--- config.mk ---
export PLATFORM = asap7
export DESIGN_NAME = piso_bit_serializer
export DESIGN_NICKNAME = d
export VERILOG_FILES = /design/src/rtl/piso_bit_serializer.sv
export SDC_FILE = /design/constraint.sdc
export NUM_CORES = 1
export LEC_CHECK = 0
export ABC_AREA = 1
export BUFFER_PORTS_ARGS = -buffer_cell BUFx3_ASAP7_75t_R
export CORE_MARGIN = 2
export CORE_UTILIZATION = 40
export CORNER = TC
export DETAILED_ROUTE_END_ITERATION = 12
export GPL_TIMING_DRIVEN = 0
export PLACE_DENSITY_LB_ADDON = 0.12
export SYNTH_ARGS = -nofsm -noshare
export SYNTH_HDL_FRONTEND = slang
export SYNTH_SLANG_ARGS = --single-unit
--- constraint.sdc ---
# times in ps, capacitances in fF
create_clock -name clk -period 335 [get_ports clk]
set_input_delay 33.5 -clock clk [delete_from_list [all_inputs] [get_ports clk]]
set_output_delay 33.5 -clock clk [all_outputs]
set_load 10 [all_outputs]
--- src/rtl/piso_bit_serializer.sv ---
// Parallel-in/serial-out feeder for the 11010 sequence detector.
// WIDTH-bit words arrive over valid/ready, and the block shifts out one bit per
// shift_en strobe. A one-word holding register keeps back-to-back frames gapless.
module piso_bit_serializer #(
    parameter int unsigned WIDTH     = 8,
    parameter bit          MSB_FIRST = 1'b1,
    parameter bit          IDLE_BIT  = 1'b0
) (
    input  logic             clk,
    input  logic             reset_n,
    input  logic [WIDTH-1:0] data_in,
    input  logic             load_valid,
    output logic             load_ready,
    input  logic             shift_en,
    output logic             d_out,
    output logic             bit_valid,
    output logic             frame_done
);

    localparam int unsigned CNT_W = $clog2(WIDTH);
    localparam logic [CNT_W-1:0] LAST_BIT = CNT_W'(WIDTH - 1);

    typedef enum logic {
        IDLE  = 1'b0,
        SHIFT = 1'b1
    } state_t;

    state_t             state_q, state_d;
    logic [WIDTH-1:0]   shreg_q, shreg_d;
    logic [WIDTH-1:0]   hold_q, hold_d;
    logic               hold_full_q, hold_full_d;
    logic [CNT_W-1:0]   cnt_q, cnt_d;
    logic               ready_q, ready_d;
    logic               d_out_q, d_out_d;
    logic               bit_valid_q, bit_valid_d;
    logic               frame_done_q, frame_done_d;
    logic               accept_c;
    logic               last_c;
    logic [WIDTH-1:0]   shifted_c;

    // Next-state, datapath and registered-output values
    always_comb begin
        state_d      = state_q;
        shreg_d      = shreg_q;
        hold_d       = hold_q;
        hold_full_d  = hold_full_q;
        cnt_d        = cnt_q;
        frame_done_d = 1'b0;

        accept_c  = load_valid && ready_q;
        last_c    = shift_en && (cnt_q == LAST_BIT);
        shifted_c = MSB_FIRST ? {shreg_q[WIDTH-2:0], 1'b0}
                              : {1'b0, shreg_q[WIDTH-1:1]};

        case (state_q)
            IDLE: begin
                // Hold is always empty here, so an accept bypasses straight to shreg
                if (accept_c) begin
                    shreg_d = data_in;
                    cnt_d   = '0;
                    state_d = SHIFT;
                end
            end
            SHIFT: begin
                if (last_c) begin
                    frame_done_d = 1'b1;
                    cnt_d        = '0;
                    if (hold_full_q) begin
                        shreg_d     = hold_q;
                        hold_full_d = 1'b0;
                    end else if (accept_c) begin
                        shreg_d = data_in;
                    end else begin
                        state_d = IDLE;
                    end
                end else begin
                    if (shift_en) begin
                        shreg_d = shifted_c;
                        cnt_d   = cnt_q + CNT_W'(1);
                    end
                    // accept_c already implies the hold slot is free
                    if (accept_c) begin
                        hold_d      = data_in;
                        hold_full_d = 1'b1;
                    end
                end
            end
            default: state_d = IDLE;
        endcase

        ready_d     = !hold_full_d;
        bit_valid_d = (state_d == SHIFT);
        if (state_d == SHIFT) begin
            d_out_d = MSB_FIRST ? shreg_d[WIDTH-1] : shreg_d[0];
        end else begin
            d_out_d = IDLE_BIT;
        end
    end

    // State, datapath and output registers
    always_ff @(posedge clk or negedge reset_n) begin
        if (!reset_n) begin
            state_q      <= IDLE;
            shreg_q      <= '0;
            hold_q       <= '0;
            hold_full_q  <= 1'b0;
            cnt_q        <= '0;
            ready_q      <= 1'b1;
            d_out_q      <= IDLE_BIT;
            bit_valid_q  <= 1'b0;
            frame_done_q <= 1'b0;
        end else begin
            state_q      <= state_d;
            shreg_q      <= shreg_d;
            hold_q       <= hold_d;
            hold_full_q  <= hold_full_d;
            cnt_q        <= cnt_d;
            ready_q      <= ready_d;
            d_out_q      <= d_out_d;
            bit_valid_q  <= bit_valid_d;
            frame_done_q <= frame_done_d;
        end
    end

    assign load_ready = ready_q;
    assign d_out      = d_out_q;
    assign bit_valid  = bit_valid_q;
    assign frame_done = frame_done_q;

endmodule
# Word level (Yosys, flattened, before mapping)
# Cells that the tools add are included.
# Widths: inputs -> output; s select.
[word_totals] reg_bits=24 inputBits=12 out_inout_bits=4 elab_cells=39
[op_classes] n_addsub=1 eq_ne=3 muxes=19 n_bitwise=2 reduce_logical=5
[op_table] cell="$mux 8" count=4
[op_table] cell="$pmux 8 s2" count=1
[op_table] cell="$mux 1" count=9
[op_table] cell="$mux 3" count=3
[op_table] cell="$pmux 3 s2" count=1
[op_table] cell="$add 3x1->3 const B" count=1
[op_table] cell="$eq 3x3->1 const B" count=1
[op_table] cell="$ne 3x2->1 const B" count=1
[op_table] cell="$reduce_and 3->1" count=1
[op_table] cell="$logic_and 1x1->1" count=2
[op_table] cell="$ne 2x2->1 const B" count=1
[op_table] cell="$not 1->1" count=2
[op_table] cell="$pmux 1 s2" count=1
[op_table] cell="$reduce_and 2->1" count=1
[op_table] cell="$logic_not 1->1" count=1

# Longest topological paths before layout
# Gate-level depths: netlist of the first run.
[depth] ltp_word=6 ltp_mapped=6

# Worst setup path after synthesis of the first run
# OpenSTA, ideal clock, no wires.
[synth_path] path_type="register -> register" startpoint="register cnt_q[1]" endpoint="register d_out_q, in the netlist d_out" arrival_time_ps=228.2 t_required_ps=314.7 path_slack_ps=86.5 path_stages_with_launch=6 path_buffers=0 synth_period_minus_slack_ps=248.5 path_cell_list="DFFASRHQNx1 > NOR2x2 > NAND3x2 > OAI21x1 > NAND2x2 > AND3x2"
[synth_between] elab_chain_cells=5
[synth_rtl] element="start: declaration" line="32" rtl="logic [CNT_W-1:0] cnt_q, cnt_d;"
[synth_rtl] element="start signal: assignment" line="117" rtl="cnt_q <= cnt_d;"
[synth_rtl] element="$eq 3x3->1" line="51" rtl="last_c = shift_en && (cnt_q == LAST_BIT);"
[synth_rtl] element="$logic_and 1x1->1" line="51"
[synth_rtl] element="$mux 1" line="65" rtl="if (last_c) begin"
[synth_rtl] element="$pmux 1 s2" line="55" rtl="case (state_q)"
[synth_rtl] element="net bit_valid_d" line="35" rtl="logic bit_valid_q, bit_valid_d;"
[synth_rtl] element="$mux 1" line="93" rtl="if (state_d == SHIFT) begin"
[synth_rtl] element="net d_out_d" line="34" rtl="logic d_out_q, d_out_d;"
[synth_rtl] element="end signal: assignment" line="119" rtl="d_out_q <= d_out_d;"
[synth_rtl] element="end: declaration" line="34"
# The timed path passes the listed nets, and every way through them passes these cells.
# A chain may end at the register's enable or synchronous reset.

# Final worst setup path of the first run
[layout_path] startpoint="register cnt_q[1]" endpoint="register shreg_q[4]"
[layout_between] elab_chain_cells=4
[layout_rtl] element="$eq 3x3->1 (*)" line="51"
[layout_rtl] element="$logic_and 1x1->1 (*)" line="51"
[layout_rtl] element="$mux 8" line="65"
[layout_rtl] element="$pmux 8 s2" line="55"
[layout_rtl] element="end signal: assignment" line="114" rtl="shreg_q <= shreg_d;"
[layout_rtl] element="end: declaration" line="29" rtl="logic [WIDTH-1:0] shreg_q, shreg_d;"
# Mark *: on every way between the ends. The rest lies on a longest branch, timed or not.

==> qor.txt, run 1 <==
DRC Markers = 0
Pre-Repair DR Iteration Count = 3
Compound-Gate Fraction of Synth Area = 0.227
diodes inserted = 0
antenna viol nets, final = 0
initial core utilization = 0.419
post_cts resized = 0
Hold WC Path Type = input pin to register
CP endpoint kind = register
Fmax achieved = 3.68 GHz
Critical Path RT = 367 ps
wl on M2 = 147 um
r2r endpoint = shreg_q[4]$_DFFE_PN0P_
die area = 128 um2
largest net degree at the start of global routing = 24
CP startpoint = cnt_q[1]$_DFFE_PN0P_
CP cell instances = NOR2x2, NAND3x2, OAI21x1, NAND2x2, AOI21x1, NOR2x1
die span in y = 11.3 um
Area Growth Syn to Fin = 21.5%
Slew @ Worst Pin = 102 ps
Syn Inst Count = 156
Die X = 11.3 um
Syn. warnings = 1
routed vias = 1419
WL per Instance = 1.46 um
worst r2r path cells = 6
final period utilization = 0.812
biggest area consumer among synthesized cells = DFFASRHQNx1
overall power = 0.000495 W
library cells used by synthesis = 26
CTS tree = done
first-pass GRT wire length = 634 um
post-synthesis simple-gate area fraction = 0.274
unrepaired setup endpoints after global routing = no
Slew HR = 0.681
max-slew violations = 0
Clk pin slew, worst setup/hold paths = 42 ps
worst vdd ir = 3.43 mV
main combinational cell family by area after synthesis = simple AND/OR/NAND/NOR gates
DR iter-0 viols = 15
Clk Latency, worst-skew pair = 50 ps
final setup fails = 0
GPL Wtd Cong = 0.514
M4 WL = 38 um
grt total ovfl = 0
PortBufs = 14
Critical R2R Launch = cnt_q[1]$_DFFE_PN0P_
utilization after layout = 0.509
sequential share of the synthesized area = 0.427
CP Capture Point = shreg_q[4]$_DFFE_PN0P_
status = finished clean
Inserted Clock Buffers = 3
Max-Cap Viols = 0
Sink Count = 24
Final Worst Setup Slack = 63.0 ps
Vias/cell = 5.56
Max Used Layer = M5
Yosys reg bits = 24
fin nets = 216
number of global-route vias before repair = 1411
pre-CTS setup slack = 69.5 ps
setup TNS = 0 ps
DP Area = 25.0 um2
Final Cell Area = 25.9 um2
Max Root-Sink Buffers = 2
Crit Path Category = register to register
worst-path fanout max = 8
routed wire length on M3 = 171 um
final hold viol count = 0
Worst Path Arrival = 304 ps
Critical Path Slowest Stage Cell = DFFASRHQNx1
Mean Syn Cell Area = 0.137 um2
Leak = 16.3 nW
Async S/R FF share, synth = 1.00
share of post-route cells with drive strength above 1 = 0.236
fillers = 280
post-synthesis adder-cell area fraction = 0
CTS H-tree depth = 1
slowest cell delay on critical path = 88 ps
XOR/XNOR share of the synthesized area = 0
core region area = 50.8 um2
total track usage = 0.0385
Post-Route Skew = 4.82 ps
Final min period = 272 ps
ranking of synthesized cells by area = DFFASRHQNx1, NOR2x1, AOI21x1, OAI21x1, NAND2x1
Top FF cell, synth = DFFASRHQNx1
Netlist Area Pre-Place = 21.3 um2
row count = 26
r2r setup slk = 63 ps
WL final = 372 um
clock root buffer = BUFx2
top cell type's share of synthesized area = 0.427
CP Launch Type = register
P per Cell Area = 19100 mW/mm2
Post-DP HPWL = 292 um
Ports = 16
-- state kept, by name (all words and copies together), names as in the netlist --
signal and cells:
shreg_q 8, load_ready 1, cnt_q 3, hold_full_q 1, frame_done 1, bit_valid 1, hold_q 8, d_out 1
-- metrics by stage --
stage | hold WS (ps) | std cells
after detailed placement | 44.7 | 245
final | 8.98 | 255
after CTS | 6.94 | 255
after floorplan | 6.83 | 179
after global placement | 44.1 | 245
after global routing | 6.81 | 255
-- area by class of cell --
type                       instances  area, um2  share of cell area
multi-input combinational        103       10.7               0.413
tap                               52       1.52              0.0586
tie                               24       1.05              0.0406
sequential                        24       9.10               0.352
clock buffer                       4      0.394              0.0152
inverter                          25       1.17              0.0451
buffer                             3      0.306              0.0118
timing repair buffer              20       1.66              0.0642
-- report_power, final --
group          switching, W  internal, W
combinational      0.000178     0.000102
clock             0.0000258    0.0000193
sequential        0.0000271     0.000143
total              0.000231     0.000264
-- per-layer routing --
| metal | GRT usage | vias up |
|---|---|---|
| M7 | 0 | - |
| M6 | 0 | 0 |
| M5 | 0.0139 | 0 |
| M4 | 0.0148 | 11 |
| M3 | 0.0755 | 78 |
| M2 | 0.0836 | 763 |
| M1 | - | 567 |
-- logic make-up after synthesis --
logic type | Yosys count
buffers and inverters | 28
AND/OR/NAND/NOR | 59
AO/OA/AOI/OAI | 44
other | 1
flip-flops | 24
-- worst max-delay path: cells and delay by family (launching register included) --
family | cells | cell delay, ps
AND/OR/NAND/NOR | 4 | 107
flip-flops | 1 | 88
AO/OA/AOI/OAI | 2 | 55
-- placed cells by master, fill, tap and decap left out, drive strengths merged --
master,synthesis,routed
AO21,9,9
DFFASRHQN,24,24
NAND3,2,2
OA22,1,1
OR2,1,1
BUF,3,27
TIEHI,1,24
NOR3,1,1
OR5,1,1
INV,25,25
NAND2,18,18
OA21,6,6
AND2,2,2
OAI21,12,12
NOR2,27,27
AOI22,1,1
AND3,7,7
AOI21,15,15
-- how the worst min path moves through the flow --
stage                     cells after the start  slack [ps]               endpoint        from
after global placement                        1          44   cnt_q[1]$_DFFE_PN0P_     reset_n
after global routing                          3           7  hold_q[2]$_DFFE_PN0P_  data_in[2]
after detailed placement                      1          45   cnt_q[1]$_DFFE_PN0P_     reset_n
after floorplan                               0           7   load_ready$_DFF_PN1_     reset_n
final                                         3           9  hold_q[1]$_DFFE_PN0P_  data_in[1]
after CTS                                     3           7  hold_q[6]$_DFFE_PN0P_  data_in[6]
-- Yosys cell counts (3+ instances only) --
library cell	count
AOI21x1	15
DFFASRHQNx1	24
INVx1	21
NOR2x1	25
INVx2	3
OA21x2	6
NAND2x1	15
AO21x1	9
NAND2x2	3
OAI21x1	12
AND3x1	6
-- timing repair --
action | in CTS | in global routing
hold buffers | 6 | 0
hold endpoints to repair | 26 | 0
setup buffers | 0 | 0
setup endpoints to repair | 0 | 0
Power figures use the tool's default switching activity.
==> inputs of run 2 (changes only) <==
Clock period 335 ps to 249 ps, I/O delays scaled along.
==> run 2 against run 1 <==
  * Via count rose by 4.2%
  * Critical endpoint is now hold_q[2]$_DFFE_PN0P_
  * Clock power rose by 36%
  * Design area rose by 4.5%
  * Sequential power rose by 31%
  * Register-to-register slack got worse by 53 ps
  * Critical path type unchanged
  * Worst setup slack got worse by 53 ps
  * Die area did not move
  * Critical path depth fell by 1
==> qor.txt, run 2 (synthesized netlist as in run 1, its figures left out) <==
status = finished clean
max-slew violations = 0 (unchanged)
most frequent cells in the layout = NOR2x1, DFFASRHQNx1, TIEHIx1, BUFx3, INVx1
M4 WL = 32 um (-16%)
Clk pin slew, worst setup/hold paths = 42 ps (about the same)
worst vdd ir = 4.65 mV (+36%)
routed wire length on M3 = 183 um (+7.0%)
grt total ovfl = 0 (unchanged)
CTS tree = done
initial core utilization = 0.419 (unchanged)
Area Growth Syn to Fin = 27.0%
utilization after layout = 0.532 (+0.0230)
Max Root-Sink Buffers = 2 (unchanged)
Worst path most repeated cell = NAND2x2
overall power = 0.000696 W (+41%)
routed vias = 1478 (+4.2%)
die area = 128 um2 (unchanged)
final hold viol count = 0 (unchanged)
Ports = 16 (unchanged)
CTS H-tree depth = 1 (unchanged)
CP cell instances = INVx2, NAND2x2, NOR2x2, NAND2x2, AO21x1
r2r setup slk = 10 ps (-53 ps)
wl on M2 = 155 um (+5.4%)
GPL Wtd Cong = 0.514 (unchanged)
Inserted Clock Buffers = 3 (unchanged)
share of post-route cells with drive strength above 1 = 0.288 (+0.0519)
first-pass GRT wire length = 653 um (+3.0%)
Final Non-Filler Cells = 267 (+4.7%)
CP Launch Type = register
final period utilization = 0.961 (+0.149)
Post-Route Skew = 5.14 ps (+0.318 ps)
core region area = 50.8 um2 (unchanged)
Crit Path Category = register to register
row count = 26 (unchanged)
Critical Path Slowest Stage Cell = DFFASRHQNx1
Worst path top cell family by delay = simple AND/OR/NAND/NOR gates
placed insts = 245 (unchanged)
Sink Count = 24 (unchanged)
total track usage = 0.0394 (+0.000892)
Final min period = 239 ps (-32.9 ps)
CP Buf/Inv Count = 1 (+1)
Max-Cap Viols = 0 (unchanged)
number of global-route vias before repair = 1463 (+3.7%)
Regs by FF count = hold_q x8, shreg_q x8, cnt_q x3
fillers = 272 (-2.9%)
PortBufs = 14 (unchanged)
Worst Path Arrival = 273 ps (-31 ps)
CP endpoint kind = register
Critical Path RT = 283 ps (-85 ps)
Fmax achieved = 4.18 GHz (+14%)
die span in y = 11.3 um (unchanged)
antenna viol nets, final = 0 (unchanged)
WL per Instance = 1.44 um (-1.4%)
clock root buffer = BUFx2
pre-CTS setup slack = -16.5 ps (-86.0 ps)
Clk Latency, worst-skew pair = 50 ps (about the same)
Pre-Repair DR Iteration Count = 2 (-1)
final setup fails = 0 (unchanged)
DP Area = 25.0 um2 (unchanged)
Vias/cell = 5.54 (-0.52%)
largest net degree at the start of global routing = 24 (unchanged)
Leak = 17.7 nW (+8.2%)
Slew HR = 0.682 (+0.00143)
unrepaired setup endpoints after global routing = no
Post-DP HPWL = 292 um (unchanged)
DRC Markers = 0 (unchanged)
Final Cell Area = 27.0 um2 (+4.5%)
worst-path fanout max = 10 (+2)
Die X = 11.3 um (unchanged)
DR iter-0 viols = 23 (+8)
diodes inserted = 0 (unchanged)
fin nets = 228 (+5.6%)
Slew @ Worst Pin = 102 ps (-0.458 ps)
P per Cell Area = 25700 mW/mm2 (+35%)
slowest cell delay on critical path = 72 ps (-15 ps)
Final Worst Setup Slack = 9.82 ps (-53.1 ps)
Hold WC Path Type = input pin to register
WL final = 384 um (+3.2%)
==> run 2: per-layer routing <==
layer / up-vias / track usage / share of wire
M7: - / 0 / 0
M6: 0 / 0 / 0
M5: 0 / 0.0125 / 0.031
M4: 11 / 0.0125 / 0.083
M3: 69 / 0.0799 / 0.48
M2: 809 / 0.0862 / 0.40
M1: 589 / - / -
==> run 2: where the power goes <==
part | total, W | internal, W | switching (W)
logic | 0.000411 | 0.000157 | 0.000254
registers | 0.000223 | 0.000192 | 0.0000310
clock network | 0.0000612 | 0.0000260 | 0.0000353
==> run 2: through the flow <==
stage	hold WS, ps	TNS, ps
floorplan	-1.77	0
global placement	35.5	-102
detailed placement	36.1	-120
CTS	0.185	0
global route	0.300	0
finish	2.18	0
==> run 2: timing repair <==
action / in CTS / in global routing
hold buffers: 11 / 1
setup endpoints to repair: 14 / 4
gates resized for setup: 1 / 2
gates cloned: 0 / 0
hold endpoints to repair: 31 / 1
setup buffers: 6 / 0
pin swaps: 2 / 0
==> run 2: worst paths after layout <==
check,startpoint,to,cells after the start
hold / removal,data_in[5],hold_q[5]$_DFFE_PN0P_,3
max in group asynchronous,reset_n,hold_q[4]$_DFFE_PN0P_,6
setup reg to reg,load_ready$_DFF_PN1_,hold_q[2]$_DFFE_PN0P_,5
min in group asynchronous,reset_n,load_ready$_DFF_PN1_,5
setup / recovery,load_ready$_DFF_PN1_,hold_q[2]$_DFFE_PN0P_,5
hold reg to reg,hold_q[7]$_DFFE_PN0P_,hold_q[7]$_DFFE_PN0P_,2
==> run 2: cell type report <==
type | count | area (um2) | area share
Clock buffer | 4 | 0.394 | 0.0146
Timing Repair Buffer | 32 | 2.62 | 0.0970
Inverter | 25 | 1.17 | 0.0431
Buffer | 3 | 0.321 | 0.0119
Tap cell | 52 | 1.52 | 0.0561
Tie cell | 24 | 1.05 | 0.0388
Sequential cell | 24 | 9.10 | 0.336
Multi-Input combinational cell | 103 | 10.9 | 0.402
==> run 2: worst reg2reg max path, stage delays in order (launching register included) <==
cell and delay [ps]:
DFFASRHQNx1 72, INVx2 16, NAND2x2 36, NOR2x2 34, NAND2x2 37, AO21x1 28
==> inputs of run 3 (changes only) <==
Settings changed: CELL_PAD_IN_SITES_DETAIL_PLACEMENT set to 0, CELL_PAD_IN_SITES_GLOBAL_PLACEMENT set to 1.
==> run 3 against run 2 <==
  * Non-clock buffer count unchanged
  * Design area up 0.16%
  * Combinational power about the same
  * Cell count unchanged
  * Count of clock-buffer cells in the layout unchanged
  * Register-to-register slack about the same
  * Sequential cell count unchanged
  * Critical path depth down 1
  * Critical path type unchanged
  * Via count up 2.4%
  * Worst hold slack better by 2.7 ps
  * Routed wire length up 7.6%
  * Clock skew about the same
==> qor.txt, run 3 (synthesized netlist as in run 1, its figures left out) <==
fillers = 274 (+0.74%)
Clk Latency, worst-skew pair = 51 ps (about the same)
Area Growth Syn to Fin = 27.2%
Crit Path Category = register to register
max-slew violations = 0 (unchanged)
diodes inserted = 0 (unchanged)
overall power = 0.000699 W (+0.51%)
Critical Path Slowest Stage Cell = DFFASRHQNx1
utilization after layout = 0.533 (+0.000861)
Post-DP HPWL = 306 um (+4.9%)
Regs by FF count = hold_q x8, shreg_q x8, cnt_q x3
sw power = 0.000324 W (+1.2%)
initial core utilization = 0.419 (unchanged)
WL final = 413 um (+7.6%)
Sink Count = 24 (unchanged)
slowest cell delay on critical path = 80 ps (+7 ps)
Worst path top cell family by delay = flip-flops
final hold viol count = 0 (unchanged)
GR M4 Demand/Resource = 0.0141 (+0.00160)
Sw Share = 0.463 (+0.00306)
WL per Instance = 1.55 um (+7.6%)
P per Cell Area = 25800 mW/mm2 (+0.35%)
Final Cell Area = 27.1 um2 (+0.16%)
die span in y = 11.3 um (unchanged)
GR peak layer = M2
core region area = 50.8 um2 (unchanged)
Vias/cell = 5.67 (+2.4%)
GRT M2 Usage = 0.0914 (+0.00520)
PortBufs = 14 (unchanged)
antenna viol nets, final = 0 (unchanged)
grt M3 use = 0.0823 (+0.00244)
number of global-route vias before repair = 1418 (-3.1%)
CP cell instances = INVx1, OAI21x1, NAND2x2, AND3x2
row count = 26 (unchanged)
share of post-route cells with drive strength above 1 = 0.288 (unchanged)
routed wire length on M3 = 201 um (+9.8%)
Worst Path Arrival = 275 ps (+2 ps)
CP Buf/Inv Count = 1 (unchanged)
Reg power frac = 0.319 (-0.002)
final setup fails = 0 (unchanged)
DRC Markers = 0 (unchanged)
first-pass GRT wire length = 678 um (+3.8%)
grt total ovfl = 0 (unchanged)
Pint = 0.000375 W (about the same)
Leak = 17.7 nW (+0.38%)
Pre-Repair DR Iteration Count = 2 (unchanged)
total track usage = 0.0410 (+0.00154)
Fmax achieved = 4.18 GHz (about the same)
wl on M2 = 165 um (+6.5%)
M4 WL = 35 um (+9.4%)
CP endpoint kind = register
Final min period = 239 ps (+0.186 ps)
CTS H-tree depth = 1 (unchanged)
Clk pin slew, worst setup/hold paths = 45 ps (+3 ps)
GPL Wtd Cong = 0.516 (+0.35%)
Clock Power Share = 0.090 (+0.002)
CTS tree = done
die area = 128 um2 (unchanged)
DR iter-0 viols = 25 (+8.7%)
Max-Cap Viols = 0 (unchanged)
Die X = 11.3 um (unchanged)
clock root buffer = BUFx2
Inserted Clock Buffers = 3 (unchanged)
Slew HR = 0.665 (-0.0176)
CP Launch Type = register
status = finished clean
Ports = 16 (unchanged)
Slew @ Worst Pin = 107 ps (+5.63 ps)
unrepaired setup endpoints after global routing = no
DP Area = 25.0 um2 (unchanged)
final period utilization = 0.961 (about the same)
Max Root-Sink Buffers = 2 (unchanged)
Critical Path RT = 285 ps (+2 ps)
Comb power frac = 0.591 (about the same)
fin nets = 228 (unchanged)
Hold WC Path Type = input pin to register
most frequent cells in the layout = NOR2x1, DFFASRHQNx1, TIEHIx1, INVx1, BUFx3
largest net degree at the start of global routing = 24 (unchanged)
WHS = 4.85 ps (+2.67 ps)
Post-Route Skew = 5.09 ps (-0.0490 ps)
worst vdd ir = 4.56 mV (-2.0%)
worst-path fanout max = 8 (-2)
routed vias = 1513 (+2.4%)
==> run 3: cell count changes in the layout (fill, tap and decap cells not counted) <==
cell    previous run  this run
BUFx3             22        20
BUFx2             15        16
BUFx6f             1         2
==> run 3: what timing repair did <==
item	4_1_cts	5_1_grt
gates cloned	0	0
pin swaps	2	1
setup buffers	5	0
endpoints found under the hold margin	32	0
hold buffers	13	0
gates resized for setup	1	2
endpoints found under the setup margin	11	5
==> run 3: power by group through the flow <==
| stage | registers (W) | clock network, W | logic (W) |
|---|---|---|---|
| 5_1_grt | 0.000226 | 0.0000673 | 0.000434 |
| 3_5_place_dp | 0.000234 | 0 | 0.000378 |
| 6_report | 0.000223 | 0.0000630 | 0.000413 |
| 3_3_place_gp | 0.000232 | 0 | 0.000374 |
| 2_1_floorplan | 0.000229 | 0 | 0.000330 |
| 4_1_cts | 0.000223 | 0.0000642 | 0.000411 |
==> run 3: worst min-delay path: stages <==
cell and delay, ps:
BUFx2 15, BUFx3 16, OA21x2 23
==> run 3: area by class of cell <==
class / count / area (um2) / share of cell area
Timing Repair Buffer: 32 / 2.67 / 0.0985
Tie cell: 24 / 1.05 / 0.0388
Clock buffer: 4 / 0.394 / 0.0145
Multi-Input combinational cell: 103 / 10.9 / 0.402
Inverter: 25 / 1.17 / 0.0431
Sequential cell: 24 / 9.10 / 0.336
Buffer: 3 / 0.321 / 0.0118
Tap cell: 52 / 1.52 / 0.0560
==> run 3: routing by layer <==
metal,vias to the layer above,share of wire
M6,0,0
M5,0,0.027
M1,589,-
M4,10,0.085
M3,58,0.49
M7,-,0
M2,856,0.40
==> run 3: stage by stage <==
stage               TNS, ps  std cells  setup WS (ps)
floorplan                 0        179          0.453
global placement       -106        245          -15.6
detailed placement     -134        245          -19.0
CTS                       0        267           1.70
global route              0        267          0.987
finish                    0        267           9.64
==> run 3: final timing paths <==
check	from	slack [ps]	endpoint	cells after the start
max in group asynchronous	reset_n	175	shreg_q[0]$_DFFE_PN0P_	5
hold / removal	data_in[0]	5	hold_q[0]$_DFFE_PN0P_	3
setup / recovery	hold_full_q$_DFF_PN0_	10	d_out$_DFF_PN0_	4
hold reg to reg	hold_q[7]$_DFFE_PN0P_	68	hold_q[7]$_DFFE_PN0P_	2
setup reg to reg	hold_full_q$_DFF_PN0_	10	d_out$_DFF_PN0_	4
min in group asynchronous	reset_n	16	load_ready$_DFF_PN1_	5
